<file path="src/rtl/uart_core_param.sv">
// uart_core_param: single-clock UART transceiver with internal baud tick, ready/valid TX and majority-vote RX
module uart_core_param #(
    parameter int DATA_WIDTH = 8,
    parameter int PRESCALE_W = 6,
    parameter int DIV_W      = 16
) (
    input  logic                  CLK,
    input  logic                  RST,
    input  logic [DIV_W-1:0]      baud_div,
    input  logic [PRESCALE_W-1:0] prescale,
    input  logic                  par_en,
    input  logic                  par_typ,
    input  logic                  stop2,
    input  logic [DATA_WIDTH-1:0] tx_data,
    input  logic                  tx_valid,
    output logic                  tx_ready,
    output logic                  tx_out,
    output logic                  busy,
    input  logic                  rx_in,
    output logic [DATA_WIDTH-1:0] rx_data,
    output logic                  rx_valid,
    output logic                  par_err,
    output logic                  stp_err
);
    localparam logic [DIV_W-1:0]      D1 = 1;
    localparam logic [PRESCALE_W-1:0] P1 = 1;
    localparam logic [3:0]            DW = 4'(DATA_WIDTH);

    typedef enum logic [2:0] {TX_IDLE, TX_WAIT, TX_START, TX_DATA, TX_PAR, TX_STOP1, TX_STOP2} tx_state_t;
    typedef enum logic [2:0] {RX_IDLE, RX_START, RX_DATA, RX_PAR, RX_STOP} rx_state_t;

    logic [DIV_W-1:0]      tick_cnt, div_max;
    logic                  tick;
    tx_state_t             tx_state, tx_next;
    logic [PRESCALE_W-1:0] tx_ps, tx_tcnt;
    logic                  tx_pe, tx_s2, tx_par, tx_end, tx_obit;
    logic [DATA_WIDTH-1:0] tx_sh;
    logic [3:0]            tx_bit;
    rx_state_t             rx_state, rx_next;
    logic [1:0]            rx_sync;
    logic                  rx_s, rx_pe, rx_pt, rx_pbit, smp_a, smp_b, vote, rx_vote, rx_end, stop_v, perr;
    logic [PRESCALE_W-1:0] rx_ps, rx_tcnt, rx_half;
    logic [DATA_WIDTH-1:0] rx_sh;
    logic [3:0]            rx_cnt;

    assign div_max = (baud_div == '0) ? D1 : baud_div;
    assign tick    = tick_cnt >= div_max - D1;

    always_ff @(posedge CLK or negedge RST) begin
        if (!RST) tick_cnt <= '0;
        else      tick_cnt <= tick ? '0 : tick_cnt + D1;
    end

    assign tx_end   = tick && tx_tcnt == tx_ps - P1;
    assign tx_ready = tx_state == TX_IDLE;
    assign busy     = !tx_ready;

    always_comb begin
        tx_next = tx_state;
        case (tx_state)
            TX_IDLE:  tx_next = tx_valid ? TX_WAIT : TX_IDLE;
            TX_WAIT:  tx_next = tick ? TX_START : TX_WAIT;
            TX_START: tx_next = tx_end ? TX_DATA : TX_START;
            TX_DATA:  tx_next = (tx_end && tx_bit == DW - 4'd1) ? (tx_pe ? TX_PAR : TX_STOP1) : TX_DATA;
            TX_PAR:   tx_next = tx_end ? TX_STOP1 : TX_PAR;
            TX_STOP1: tx_next = tx_end ? (tx_s2 ? TX_STOP2 : TX_IDLE) : TX_STOP1;
            TX_STOP2: tx_next = tx_end ? TX_IDLE : TX_STOP2;
            default:  tx_next = TX_IDLE;
        endcase
        // the shift happens on the same edge, so the next data bit is tx_sh[1]
        tx_obit = tx_next == TX_START ? 1'b0 :
                  tx_next == TX_DATA  ? ((tx_state == TX_DATA && tx_end) ? tx_sh[1] : tx_sh[0]) :
                  tx_next == TX_PAR   ? tx_par : 1'b1;
    end

    always_ff @(posedge CLK or negedge RST) begin
        if (!RST) begin
            tx_state <= TX_IDLE;
            tx_out   <= 1'b1;
            tx_sh    <= '0;
            tx_bit   <= '0;
            tx_tcnt  <= '0;
            tx_ps    <= '0;
            tx_pe    <= 1'b0;
            tx_s2    <= 1'b0;
            tx_par   <= 1'b0;
        end else begin
            tx_state <= tx_next;
            tx_out   <= tx_obit;
            if (tx_state == TX_IDLE && tx_valid) begin
                tx_sh  <= tx_data;
                tx_par <= ^tx_data ^ par_typ;
                tx_pe  <= par_en;
                tx_s2  <= stop2;
                tx_ps  <= prescale;
            end
            if (tx_state == TX_START) tx_bit <= '0;
            if (tx_state == TX_DATA && tx_end) begin
                tx_sh  <= tx_sh >> 1;
                tx_bit <= tx_bit + 4'd1;
            end
            if (tick) tx_tcnt <= (tx_state == TX_WAIT || tx_end) ? '0 : tx_tcnt + P1;
        end
    end

    assign rx_s    = rx_sync[1];
    assign rx_half = rx_ps >> 1;
    assign rx_vote = tick && rx_tcnt == rx_half + P1;
    assign rx_end  = tick && rx_tcnt == rx_ps - P1;
    assign vote    = (smp_a & smp_b) | (smp_a & rx_s) | (smp_b & rx_s);
    assign stop_v  = rx_vote && rx_state == RX_STOP;
    assign perr    = rx_pe && (rx_pbit != (^rx_sh ^ rx_pt));

    always_comb begin
        rx_next = rx_state;
        case (rx_state)
            RX_IDLE:  rx_next = rx_s ? RX_IDLE : RX_START;
            RX_START: rx_next = (rx_vote && vote) ? RX_IDLE : rx_end ? RX_DATA : RX_START;
            RX_DATA:  rx_next = (rx_end && rx_cnt == DW) ? (rx_pe ? RX_PAR : RX_STOP) : RX_DATA;
            RX_PAR:   rx_next = rx_end ? RX_STOP : RX_PAR;
            RX_STOP:  rx_next = rx_vote ? RX_IDLE : RX_STOP;
            default:  rx_next = RX_IDLE;
        endcase
    end

    always_ff @(posedge CLK or negedge RST) begin
        if (!RST) begin
            rx_sync  <= 2'b11;
            rx_state <= RX_IDLE;
            rx_tcnt  <= '0;
            rx_cnt   <= '0;
            rx_ps    <= '0;
            rx_pe    <= 1'b0;
            rx_pt    <= 1'b0;
            rx_pbit  <= 1'b0;
            smp_a    <= 1'b1;
            smp_b    <= 1'b1;
            rx_sh    <= '0;
            rx_data  <= '0;
            rx_valid <= 1'b0;
            par_err  <= 1'b0;
            stp_err  <= 1'b0;
        end else begin
            rx_sync  <= {rx_sync[0], rx_in};
            rx_state <= rx_next;
            // config tracks the inputs while idle, freezing at the start edge
            if (rx_state == RX_IDLE) begin
                rx_tcnt <= '0;
                rx_cnt  <= '0;
                rx_ps   <= prescale;
                rx_pe   <= par_en;
                rx_pt   <= par_typ;
            end else if (tick) begin
                rx_tcnt <= rx_end ? '0 : rx_tcnt + P1;
            end
            if (tick && rx_tcnt == rx_half - P1) smp_a <= rx_s;
            if (tick && rx_tcnt == rx_half) smp_b <= rx_s;
            if (rx_vote && rx_state == RX_DATA) begin
                rx_sh  <= {vote, rx_sh[DATA_WIDTH-1:1]};
                rx_cnt <= rx_cnt + 4'd1;
            end
            if (rx_vote && rx_state == RX_PAR) rx_pbit <= vote;
            rx_valid <= stop_v && vote && !perr;
            par_err  <= stop_v && perr;
            stp_err  <= stop_v && !vote;
            if (stop_v && vote && !perr) rx_data <= rx_sh;
        end
    end
endmodule

</file>
<file path="config.mk">
export PLATFORM = asap7
export DESIGN_NAME = uart_core_param
export DESIGN_NICKNAME = d
export VERILOG_FILES = /design/src/rtl/uart_core_param.sv
export SDC_FILE = /design/constraint.sdc
export NUM_CORES = 1
export LEC_CHECK = 0
export ABC_AREA = 0
export BUFFER_PORTS_ARGS = -buffer_cell BUFx3_ASAP7_75t_R
export CAP_MARGIN = 20
export CELL_PAD_IN_SITES_DETAIL_PLACEMENT = 1
export CELL_PAD_IN_SITES_GLOBAL_PLACEMENT = 2
export CORE_UTILIZATION = 33
export CORNER = TC
export DETAILED_ROUTE_END_ITERATION = 7
export GPL_ROUTABILITY_DRIVEN = 0
export PLACE_DENSITY = 0.67
export SYNTH_ARGS = -nofsm -noshare
export SYNTH_HDL_FRONTEND = slang
export SYNTH_SLANG_ARGS = --single-unit
export TNS_END_PERCENT = 5
</file>
<file path="constraint.sdc">
# times in ps, capacitances in fF
create_clock -name CLK -period 1300 [get_ports CLK]
set_input_delay 390 -clock CLK [delete_from_list [all_inputs] [get_ports CLK]]
set_output_delay 390 -clock CLK [all_outputs]
set_load 5 [all_outputs]
</file>
==> results of run 1 <==
## synthesized netlist by cell type (2+ instances only)
library cell and number:
BUFx2 27, AND2x2 29, AND5x1 2, OA22x2 4, AOI21x1 19, OA21x2 34
NOR2x1 46, INVx1 74, OA211x2 8, AND3x1 41, AND4x1 5, DFFASRHQNx1 92
AO21x1 47, OR4x1 17, AOI22x1 2, XOR2x2 13, BUFx3 4, AO221x1 4
XNOR2x2 35, AO32x1 9, OA31x2 3, AOI211x1 3, MAJx2 2, NOR3x1 5
NAND2x1 41, OR5x1 6, OR3x1 40, OAI21x1 25, AOI221x1 2, OR2x2 22
## worst paths after layout
check | startpoint | slack [ps] | depth (start not counted) | to
worst max-delay path | baud_div[4] | 412 | 14 | tx_tcnt[5]
worst min-delay path | rx_sync[0] | 48 | 1 | rx_sync[1]
worst max register to register | tick_cnt[12] | 759 | 13 | tx_tcnt[5]
worst min register to register | rx_sync[0] | 48 | 1 | rx_sync[1]
max in group asynchronous | RST | 791 | 2 | rx_sync[0]
min in group asynchronous | RST | 329 | 1 | rx_data[2]
## cell type report
| cell class | instances | area, sq um |
|---|---|---|
| sequential | 92 | 34.9 |
| clock buffer | 9 | 0.919 |
| fill | 1604 | 169 |
| clock inverter | 7 | 1.47 |
| multi-input combinational | 472 | 50.2 |
| inverter | 74 | 3.24 |
| timing repair buffer | 52 | 4.61 |
| tie | 92 | 4.02 |
| tap | 122 | 3.56 |
## worst max-delay path: stages
cell and delay (ps):
BUFx3 19, OR4x1 78, NOR3x2 54, OAI21x1 27, XOR2x2 39, AND5x1 41, AO32x1 29, AOI221x1 20
BUFx6f 31, OR2x2 47, OR3x1 41, OR3x1 38, XOR2x2 35, AND2x2 19
## metrics by stage
stage                     power (mW)  cell area, sq um  setup WS, ps
after floorplan                0.183              94.8           456
after CTS                      0.250               103           430
final                          0.248               103           412
after global routing           0.258               103           400
after detailed placement       0.198               101           351
after global placement         0.196               101           364
## report_power, final
group | switching [mW] | internal [mW]
clock | 0.0357 | 0.0171
sequential | 0.0175 | 0.0824
combinational | 0.0447 | 0.0502
total | 0.0978 | 0.150
## layout by cell type, fill, tap and decap left out, types with 22 or more instances in the layout
cell and n:
DFFASRHQNx1 92, TIEHIx1 92, INVx1 74, BUFx3 51, AO21x1 47, NOR2x1 46
NAND2x1 41, AND3x1 41, OR3x1 40, XNOR2x2 35, OA21x2 34, AND2x2 29
OAI21x1 25, OR2x2 22
## cells by family after synthesis
group,share of synthesized area
DFF,0.384
and+or+nand+nor,0.261
adders and majority gates,0.00289
xor gates and xnor gates,0.0867
AOI/OAI and AO/OA,0.203
buffers and inverters,0.0628
other,0.000482
## routing by layer
layer / track usage / up-vias
M7: 0 / -
M6: 0 / 0
M5: 0.0154 / 0
M4: 0.0147 / 33
M3: 0.132 / 147
M2: 0.146 / 3550
M1: - / 2441
## registers in the layout (all words and copies together), names as in the netlist, 2 cells and up
register	count
rx_state	3
tx_ps	6
rx_cnt	4
tx_tcnt	6
rx_sh	8
rx_tcnt	6
tx_bit	4
rx_sync	2
tick_cnt	16
rx_ps	6
tx_state	3
tx_sh	8
rx_data	8
==> run summary, run 1 <==
Detailed Place HPWL: 1330 um
Seq cells post-synth: 92
Residual DRC: 0
Leak: 77.2 nW
Largest net degree at the start of global routing: 52
Area growth syn-to-layout: 13.3%
Crit path time final: 888 ps
I/O Buffers: 50
Critical Path Fanout Max: 41
CTS clk-pin slew, worst paths: 30 ps
Final hold viol count: 0
Total number of vias: 6,171
CTS H-tree lvls: 3
Row Count: 61
Hold Worst Slack: 47.8 ps
Congestion Overflow GR: 0
Final Max Slew Viols: 0
CTS resizes: 0
DR top layer: M5
Chip height: 18.6 um
Ant. Diodes: 0
Setup TNS: 0 ps
CTS max path bufs: 2
CP Class: in -> reg
P per Cell Area: 2410 nW/um^2
FMAX: 1.13 GHz
DR WL M4: 69 um
M3 wire length: 902 um
Nets: 830
First-pass GRT wire length: 2890 um
Die Area: 346 sq um
RSZ-0062 raised after global routing: no
M2 wire length: 753 um
Sequential area share after synthesis: 0.384
Worst clock skew: 6.51 ps
Ratio of cells with drive above 1 in the final layout: 0.281
TritonRoute pass-1 iters: 3
Number of max-cap violations: 0
Post-Syn Instances: 671
Floorplan Core Area: 272 sq um
Status: finished clean
Post-synthesis cell area: 90.8 sq um
DRT Wirelength: 1760 um
Cts hold-fix bufs: 0
Fin util: 0.378
Die width: 18.6 um
Yosys top cell by area: DFFASRHQNx1
Ys async rst share: 1.00
Synth unique cells: 40
Vias/cell: 6.71
Crit path DAT: 939 ps
Top_reg_cell synth: DFFASRHQNx1
Critical path data required time: 1351 ps
Initial Util: 0.334
Worst hold path class: reg -> reg
Slew HR: 0.277
Final cycle utilization of the critical path: 0.683
IO Pins: 51
Worst setup SP type: primary input
Vias in the first global route: 6,068
Postcts setup bufs: 0
Critical path capture point type: register
Drt wl/cell: 1.91 um
GRT Total Usage: 0.0633
Clk sink count: 92
Worst Max-Slew Pin Slew: 232 ps
DRT iter0 DRCs: 84
CTS Root Cell: BUFx4
Share of the synthesized area in the top cell type: 0.384
Final Setup Violations: 0
TritonCTS clock tree: built
Final ANT Viol Nets: 0
Avg Synthesized Cell Area: 0.135 sq um
Synth Warn #: 1
Maximum vdd drop: 0.707 mV
Placed insts: 904
Num CTS Buffers: 9
Fin cells: 920
Synth area leaders: DFFASRHQNx1 38%, XNOR2x2 6.2%, AO21x1 4.5%
Clock Latency Late Sink: 69 ps
No activity file was read; power rests on OpenSTA's default activity.
==> inputs of run 2 (changes only) <==
--- a/config.mk
+++ b/config.mk
@@ -5,7 +5,7 @@
 export SDC_FILE = /design/constraint.sdc
 export NUM_CORES = 1
 export LEC_CHECK = 0
-export ABC_AREA = 0
+export ABC_AREA = 1
 export BUFFER_PORTS_ARGS = -buffer_cell BUFx3_ASAP7_75t_R
 export CAP_MARGIN = 20
 export CELL_PAD_IN_SITES_DETAIL_PLACEMENT = 1
@@ -14,7 +14,7 @@
 export CORNER = TC
 export DETAILED_ROUTE_END_ITERATION = 7
 export GPL_ROUTABILITY_DRIVEN = 0
-export PLACE_DENSITY = 0.67
+export PLACE_DENSITY = 0.68
 export SYNTH_ARGS = -nofsm -noshare
 export SYNTH_HDL_FRONTEND = slang
 export SYNTH_SLANG_ARGS = --single-unit
==> constraint.sdc (replaced) <==
# times in ps, capacitances in fF
create_clock -name CLK -period 870 [get_ports CLK]
set_input_delay 261 -clock CLK [delete_from_list [all_inputs] [get_ports CLK]]
set_output_delay 261 -clock CLK [all_outputs]
set_load 5 [all_outputs]
==> run 2 against run 1 <==
- hold slack got worse by 2.4 ps
- non-clock buffer count rose by 1
- clock power increased by 43%
- critical path type unchanged
- largest cell class unchanged
- clock skew decreased by 1.1 ps
- clock-buffer cell count grew 1
- die area is 11% higher
- largest power group is now combinational cells
- first-iteration DRC count increased by 67%
==> run summary, run 2 <==
Status: finished clean
Critical path data required time: 919 ps (-431 ps)
Setup TNS: 0 ps (unchanged)
Most frequent cells in the layout: 143 x INVx1, 97 x NOR2x1, 92 x DFFASRHQNx1, 92 x TIEHIx1, 77 x NAND2x1
Setup ws final: 166 ps (-246 ps)
Switching power: 0.216 mW (+120%)
Cell with the most instances after synthesis: INVx1
IO Pins: 51 (unchanged)
Power Total: 0.513 mW (+110%)
Fill count: 1,897 (+18%)
I/O Buffers: 50 (unchanged)
DRT Wirelength: 1940 um (+10%)
TritonCTS clock tree: built
Final Setup Violations: 0 (unchanged)
Sequential Power Share: 0.343 (-0.060)
Chip height: 19.6 um (+5.4%)
First-pass GRT wire length: 3150 um (+9.0%)
CTS Root Cell: BUFx4
Post-synthesis cell area: 102 sq um (+13%)
Critical Path Fanout Max: 11 (-73%)
Crit path DAT: 753 ps (-186 ps)
DRT iter0 DRCs: 140 (+67%)
Worst setup SP type: primary input
Yosys top cell by area: DFFASRHQNx1
Clock power share: 0.147 (-0.066)
CTS resizes: 0 (unchanged)
Biggest register: tick_cnt
Maximum vdd drop: 1.29 mV (+83%)
Share of the synthesized area in the top cell type: 0.341 (-0.0427)
Floorplan Core Area: 303 sq um (+11%)
CTS clk-pin slew, worst paths: 30 ps (about the same)
Post-Syn Instances: 815 (+21%)
Residual DRC: 0 (unchanged)
Crit path time final: 704 ps
Drt wl/cell: 1.79 um (-6.3%)
Detailed Place HPWL: 1540 um (+16%)
Largest net degree at the start of global routing: 63 (+21%)
Ys async rst share: 1.00 (unchanged)
Largest register FFs: 16 (unchanged)
Commonest cells in the netlist: 143 x INVx1, 97 x NOR2x1, 92 x DFFASRHQNx1
CTS H-tree lvls: 3 (unchanged)
Nets: 987 (+19%)
Vias in the first global route: 6,566 (+8.2%)
Seq cells post-synth: 92 (unchanged)
Worst clock skew: 5.46 ps (-1.06 ps)
Vias/cell: 6.35 (-5.3%)
Grt peak-use layer: M2
Clk sink count: 92 (unchanged)
Die width: 19.6 um (+5.4%)
FMAX: 1.42 GHz
M3 usage: 0.119 (-0.0137)
Row Count: 64 (+4.9%)
RSZ-0062 raised after global routing: no
Synth area leaders: DFFASRHQNx1 34%, NOR2x1 8.3%, XOR2x2 6.9%
Avg Synthesized Cell Area: 0.125 sq um (-7.4%)
TritonRoute pass-1 iters: 3 (unchanged)
Num CTS Buffers: 9 (unchanged)
CTS max path bufs: 2 (unchanged)
Ratio of cells with drive above 1 in the final layout: 0.192 (-0.0891)
Final ANT Viol Nets: 0 (unchanged)
Internal: 0.297 mW (+99%)
Worst Max-Slew Pin Slew: 209 ps (-22.7 ps)
Area growth syn-to-layout: 12.3%
Cts hold-fix bufs: 0 (unchanged)
M2 usage: 0.162 (+0.0157)
CP Class: in -> reg
GRT Total Usage: 0.0626 (-0.000745)
Slew HR: 0.348 (+0.0711)
Top_reg_cell synth: DFFASRHQNx1
Pre-CTS WS: 96.5 ps (-255 ps)
Synth Warn #: 1 (unchanged)
Sequential area share after synthesis: 0.341 (-0.0427)
Leak: 80.6 nW (+4.3%)
Ant. Diodes: 0 (unchanged)
Critical path capture point type: register
Final Max Slew Viols: 0 (unchanged)
Worst hold path class: reg -> reg
Die Area: 384 sq um (+11%)
P per Cell Area: 4470 nW/um^2 (+86%)
Final cycle utilization of the critical path: 0.809
Grt M4 use: 0.0139 (-0.000766)
Synth unique cells: 39 (-2.5%)
Clock Latency Late Sink: 68 ps (-2 ps)
Congestion Overflow GR: 0 (unchanged)
Total number of vias: 6,881 (+12%)
Final hold viol count: 0 (unchanged)
Most common cell after layout, fill and taps aside: INVx1
Initial Util: 0.337 (+0.00326)
Switching share of total power: 0.420 (+0.0253)
Number of max-cap violations: 0 (unchanged)
Comb power frac: 0.510 (+0.126)
Postcts setup bufs: 0 (unchanged)
[run 2: per-layer routing]
metal | share of wire | vias up | wire length [um]
M1 | - | 2792 | -
M2 | 0.48 | 3887 | 940
M3 | 0.46 | 174 | 884
M4 | 0.047 | 28 | 91
M5 | 0.013 | 0 | 26
M6 | 0 | 0 | 0
M7 | 0 | - | 0
[run 2: power groups by stage]
stage / clock network, mW / registers (mW) / logic, mW
floorplan: 0 / 0.170 / 0.242
global placement: 0 / 0.180 / 0.263
detailed placement: 0 / 0.180 / 0.263
CTS: 0.0778 / 0.177 / 0.264
global route: 0.0811 / 0.179 / 0.277
finish: 0.0755 / 0.176 / 0.261
[run 2: path summary, 6_finish.rpt]
check                        endpoint  cells past startpoint  slack [ps]   startpoint
max in group asynchronous    tx_sh[7]                      2         511          RST
max                         rx_cnt[0]                     19         166  baud_div[4]
min                        rx_sync[1]                      1          45   rx_sync[0]
min reg2reg                rx_sync[1]                      1          45   rx_sync[0]
min in group asynchronous  rx_data[4]                      1         218          RST
max reg2reg                    tx_out                     12         419     tx_ps[0]
[run 2: cell families (layout without fill, tap and decap cells)]
| group | after synthesis | in the layout | share of synthesized area |
|---|---|---|---|
| adder cells (fa/ha/maj) | 1 | 1 | 0.00128 |
| buffers and inverters | 167 | 216 | 0.0802 |
| XOR/XNOR | 52 | 52 | 0.0818 |
| flip-flops | 92 | 92 | 0.341 |
| AND/OR/NAND/NOR | 311 | 311 | 0.294 |
| AO/OA/AOI/OAI | 191 | 191 | 0.201 |
| other | 1 | 92 | 0.000428 |
[run 2: cell type report]
cell class	instances	area, sq um	area share
well taps	128	3.73	0.0325
multi-input cells	555	59.1	0.515
clock inverters	6	0.758	0.00661
repair buffers	53	4.64	0.0404
tie cells	92	4.02	0.0351
flip-flops and latches	92	34.9	0.304
inverters	147	6.49	0.0566
clock buffers	10	1.12	0.00979
[run 2: critical path, cell delays in order]
cell	delay, ps
BUFx3	24
NOR2x2	18
NAND2x2	16
NOR2x2	24
AOI21x1	34
NAND3x1	52
INVx1	43
OAI21x1	24
AOI21x1	16
NAND2x1	23
NOR2x1	20
NAND2x2	20
NAND2x2	27
AND2x4	37
NAND2x2	33
AND2x4	32
INVx2	9
NOR2x1	10
AO21x2	17
[run 2: metrics by stage]
stage | cell area [sq um] | utilization | cells | hold slack, ps
after detailed placement | 113 | 0.372 | 1067 | 47.4
after CTS | 115 | 0.378 | 1083 | 45.8
after global placement | 113 | 0.372 | 1067 | 46.9
after global routing | 115 | 0.378 | 1083 | 47.5
after floorplan | 106 | - | 906 | 46.6
final | 115 | 0.378 | 1083 | 45.4
==> inputs of run 3 (changes only) <==
--- a/config.mk
+++ b/config.mk
@@ -14,7 +14,7 @@
 export CORNER = TC
 export DETAILED_ROUTE_END_ITERATION = 7
 export GPL_ROUTABILITY_DRIVEN = 0
-export PLACE_DENSITY = 0.68
+export PLACE_DENSITY = 0.7
 export SYNTH_ARGS = -nofsm -noshare
 export SYNTH_HDL_FRONTEND = slang
 export SYNTH_SLANG_ARGS = --single-unit
==> constraint.sdc (replaced) <==
# times in ps, capacitances in fF
create_clock -name CLK -period 560 [get_ports CLK]
set_input_delay 168 -clock CLK [delete_from_list [all_inputs] [get_ports CLK]]
set_output_delay 168 -clock CLK [all_outputs]
set_load 5 [all_outputs]
==> run 3 against run 2 <==
- critical path depth rose by 1
- power up 58%
- clock skew is essentially flat
- clock-buffer cell count rose by 2
- first-iteration DRC count increased by 2.9%
- non-clock buffer count grew 71
==> run summary, run 3 (synthesis gave the netlist of run 2 again) <==
Leak: 92.8 nW (+15%)
Final hold viol count: 0 (unchanged)
Critical path data required time: 608 ps (-311 ps)
Nets: 1,058 (+7.2%)
Largest register FFs: 16 (unchanged)
First-pass GRT wire length: 3350 um (+6.4%)
Hold Worst Slack: 46.2 ps (+0.825 ps)
Most frequent CP cell: NAND2x1
TritonRoute pass-1 iters: 3 (unchanged)
Worst R2R Path Depth: 14 (+2)
Detailed Place HPWL: 1620 um (+5.2%)
Largest net degree at the start of global routing: 67 (+6.3%)
Biggest register: tick_cnt
Worst setup path startpoint: baud_div[13]
Clock power share: 0.146 (about the same)
Final ANT Viol Nets: 0 (unchanged)
Setup TNS: 0 ps (unchanged)
P per Cell Area: 6690 nW/um^2 (+50%)
Comb power frac: 0.516 (+0.006)
CTS clk-pin slew, worst paths: 28 ps (-2 ps)
Vias in the first global route: 6,970 (+6.2%)
CP Class: in -> reg
CTS Root Cell: BUFx4
CP max-delay cell: AOI21x1
TritonCTS clock tree: built
CTS H-tree lvls: 3 (unchanged)
Final Max Slew Viols: 0 (unchanged)
I/O Buffers: 50 (unchanged)
Sequential Power Share: 0.338 (-0.005)
Crit-path leading delay family: simple AND/OR/NAND/NOR gates
Die Area: 384 sq um (unchanged)
Setup ws final: 22.5 ps (-144 ps)
Vias/cell: 6.15 (-3.2%)
Cts hold-fix bufs: 0 (unchanged)
Slew HR: 0.267 (-0.0808)
M3 wire length: 954 um (+7.9%)
Drt wl/cell: 1.74 um (-3.0%)
Die width: 19.6 um (unchanged)
Critical path capture point type: register
CTS max path bufs: 2 (unchanged)
Stages on worst setup path: 20 (+1)
GRT Total Usage: 0.0664 (+0.00388)
M3 usage: 0.130 (+0.0115)
Congestion Overflow GR: 0 (unchanged)
Fin util: 0.400 (+0.0214)
Worst Max-Slew Pin Slew: 235 ps (+25.9 ps)
Clock Latency Late Sink: 68 ps (about the same)
Critical Path Fanout Max: 8 (-3)
Postcts setup bufs: 0 (unchanged)
Clk sink count: 92 (unchanged)
Grt peak-use layer: M2
Switching power: 0.334 mW (+55%)
Chip height: 19.6 um (unchanged)
Most common cell after layout, fill and taps aside: INVx1
CTS resizes: 0 (unchanged)
Num CTS Buffers: 9 (unchanged)
Internal: 0.476 mW (+60%)
Number of max-cap violations: 0 (unchanged)
Maximum vdd drop: 2.07 mV (+60%)
RSZ-0062 raised after global routing: no
Worst clock skew: 5.46 ps (+0.00358 ps)
Max incr delay on CP: 44 ps (-8 ps)
Combined buffer and inverter count along the critical path: 3 (unchanged)
Ant. Diodes: 0 (unchanged)
Status: finished clean
Pre-CTS WS: -52.1 ps (-149 ps)
DR WL M4: 83 um (-8.8%)
Total number of vias: 7,096 (+3.1%)
R2R Path End: tx_out
Residual DRC: 0 (unchanged)
Worst setup path endpoint: tx_out
Floorplan Core Area: 303 sq um (unchanged)
Most frequent cells in the layout: 143 x INVx1, 117 x BUFx3, 97 x NOR2x1
Grt M4 use: 0.0143 (+0.000406)
Crit path cell chain: BUFx3 -> NOR2x2 -> BUFx3 -> AND2x2 -> NAND2x1 -> NAND3x1 -> NAND2x1 -> INVx1 -> OAI21x1 -> NAND2x1 -> AOI21x1 -> NAND2x1 -> NOR2x1 -> NAND2x2 -> AOI21x1 -> NOR2x1 -> OAI21x1 -> OR2x2 -> OAI21x1 -> NAND2x2
Crit path time final: 538 ps
Initial Util: 0.337 (unchanged)
FMAX: 1.86 GHz
M2 usage: 0.165 (+0.00344)
Ratio of cells with drive above 1 in the final layout: 0.248 (+0.0559)
FF-to-FF setup slack: 112 ps (-307 ps)
Crit path DAT: 585 ps (-167 ps)
Hold wc startpoint: rx_sync[0]
Final cycle utilization of the critical path: 0.960
Final Setup Violations: 0 (unchanged)
Row Count: 64 (unchanged)
Switching share of total power: 0.412 (-0.00812)
IO Pins: 51 (unchanged)
DRT iter0 DRCs: 144 (+2.9%)
Worst hold path class: reg -> reg
Area growth syn-to-layout: 18.6%
RR Startpoint: tx_ps[1]
DRT Wirelength: 2010 um (+3.3%)
Power Total: 0.811 mW (+58%)
Worst setup SP type: primary input
M2 wire length: 935 um (-0.53%)
==> run 3: worst min path at each step <==
stage / endpoint / cells after the start
final: rx_sync[1] / 1
after global routing: rx_sync[1] / 1
after CTS: rx_sync[1] / 1
after detailed placement: rx_sync[1] / 1
after global placement: rx_sync[1] / 1
after floorplan: rx_sync[1] / 1
==> run 3: power groups by stage <==
stage | Clock, mW | Combinational (mW) | Sequential, mW
floorplan | 0 | 0.376 | 0.264
global placement | 0 | 0.419 | 0.280
detailed placement | 0 | 0.422 | 0.280
CTS | 0.122 | 0.423 | 0.275
global route | 0.127 | 0.444 | 0.279
finish | 0.118 | 0.418 | 0.274
==> run 3: cell type report <==
class                      instances  area (sq um)
tie                               92          4.02
clock inverter                     4         0.379
clock buffer                      12          1.37
fill                            1946           182
timing repair buffer             124          11.3
inverter                         147          6.49
multi-input combinational        555          59.1
tap                              128          3.73
sequential                        92          34.9
==> run 3: stage by stage <==
step | instances | cell area (sq um)
final | 1154 | 121
after detailed placement | 1138 | 119
after global placement | 1138 | 119
after global routing | 1154 | 121
after floorplan | 906 | 106
after CTS | 1154 | 121
==> run 3: routing by layer <==
metal | vias to the layer above | share of wire
M1 | 2934 | -
M2 | 3973 | 0.47
M3 | 160 | 0.48
M4 | 29 | 0.041
M5 | 0 | 0.017
M6 | 0 | 0
M7 | - | 0
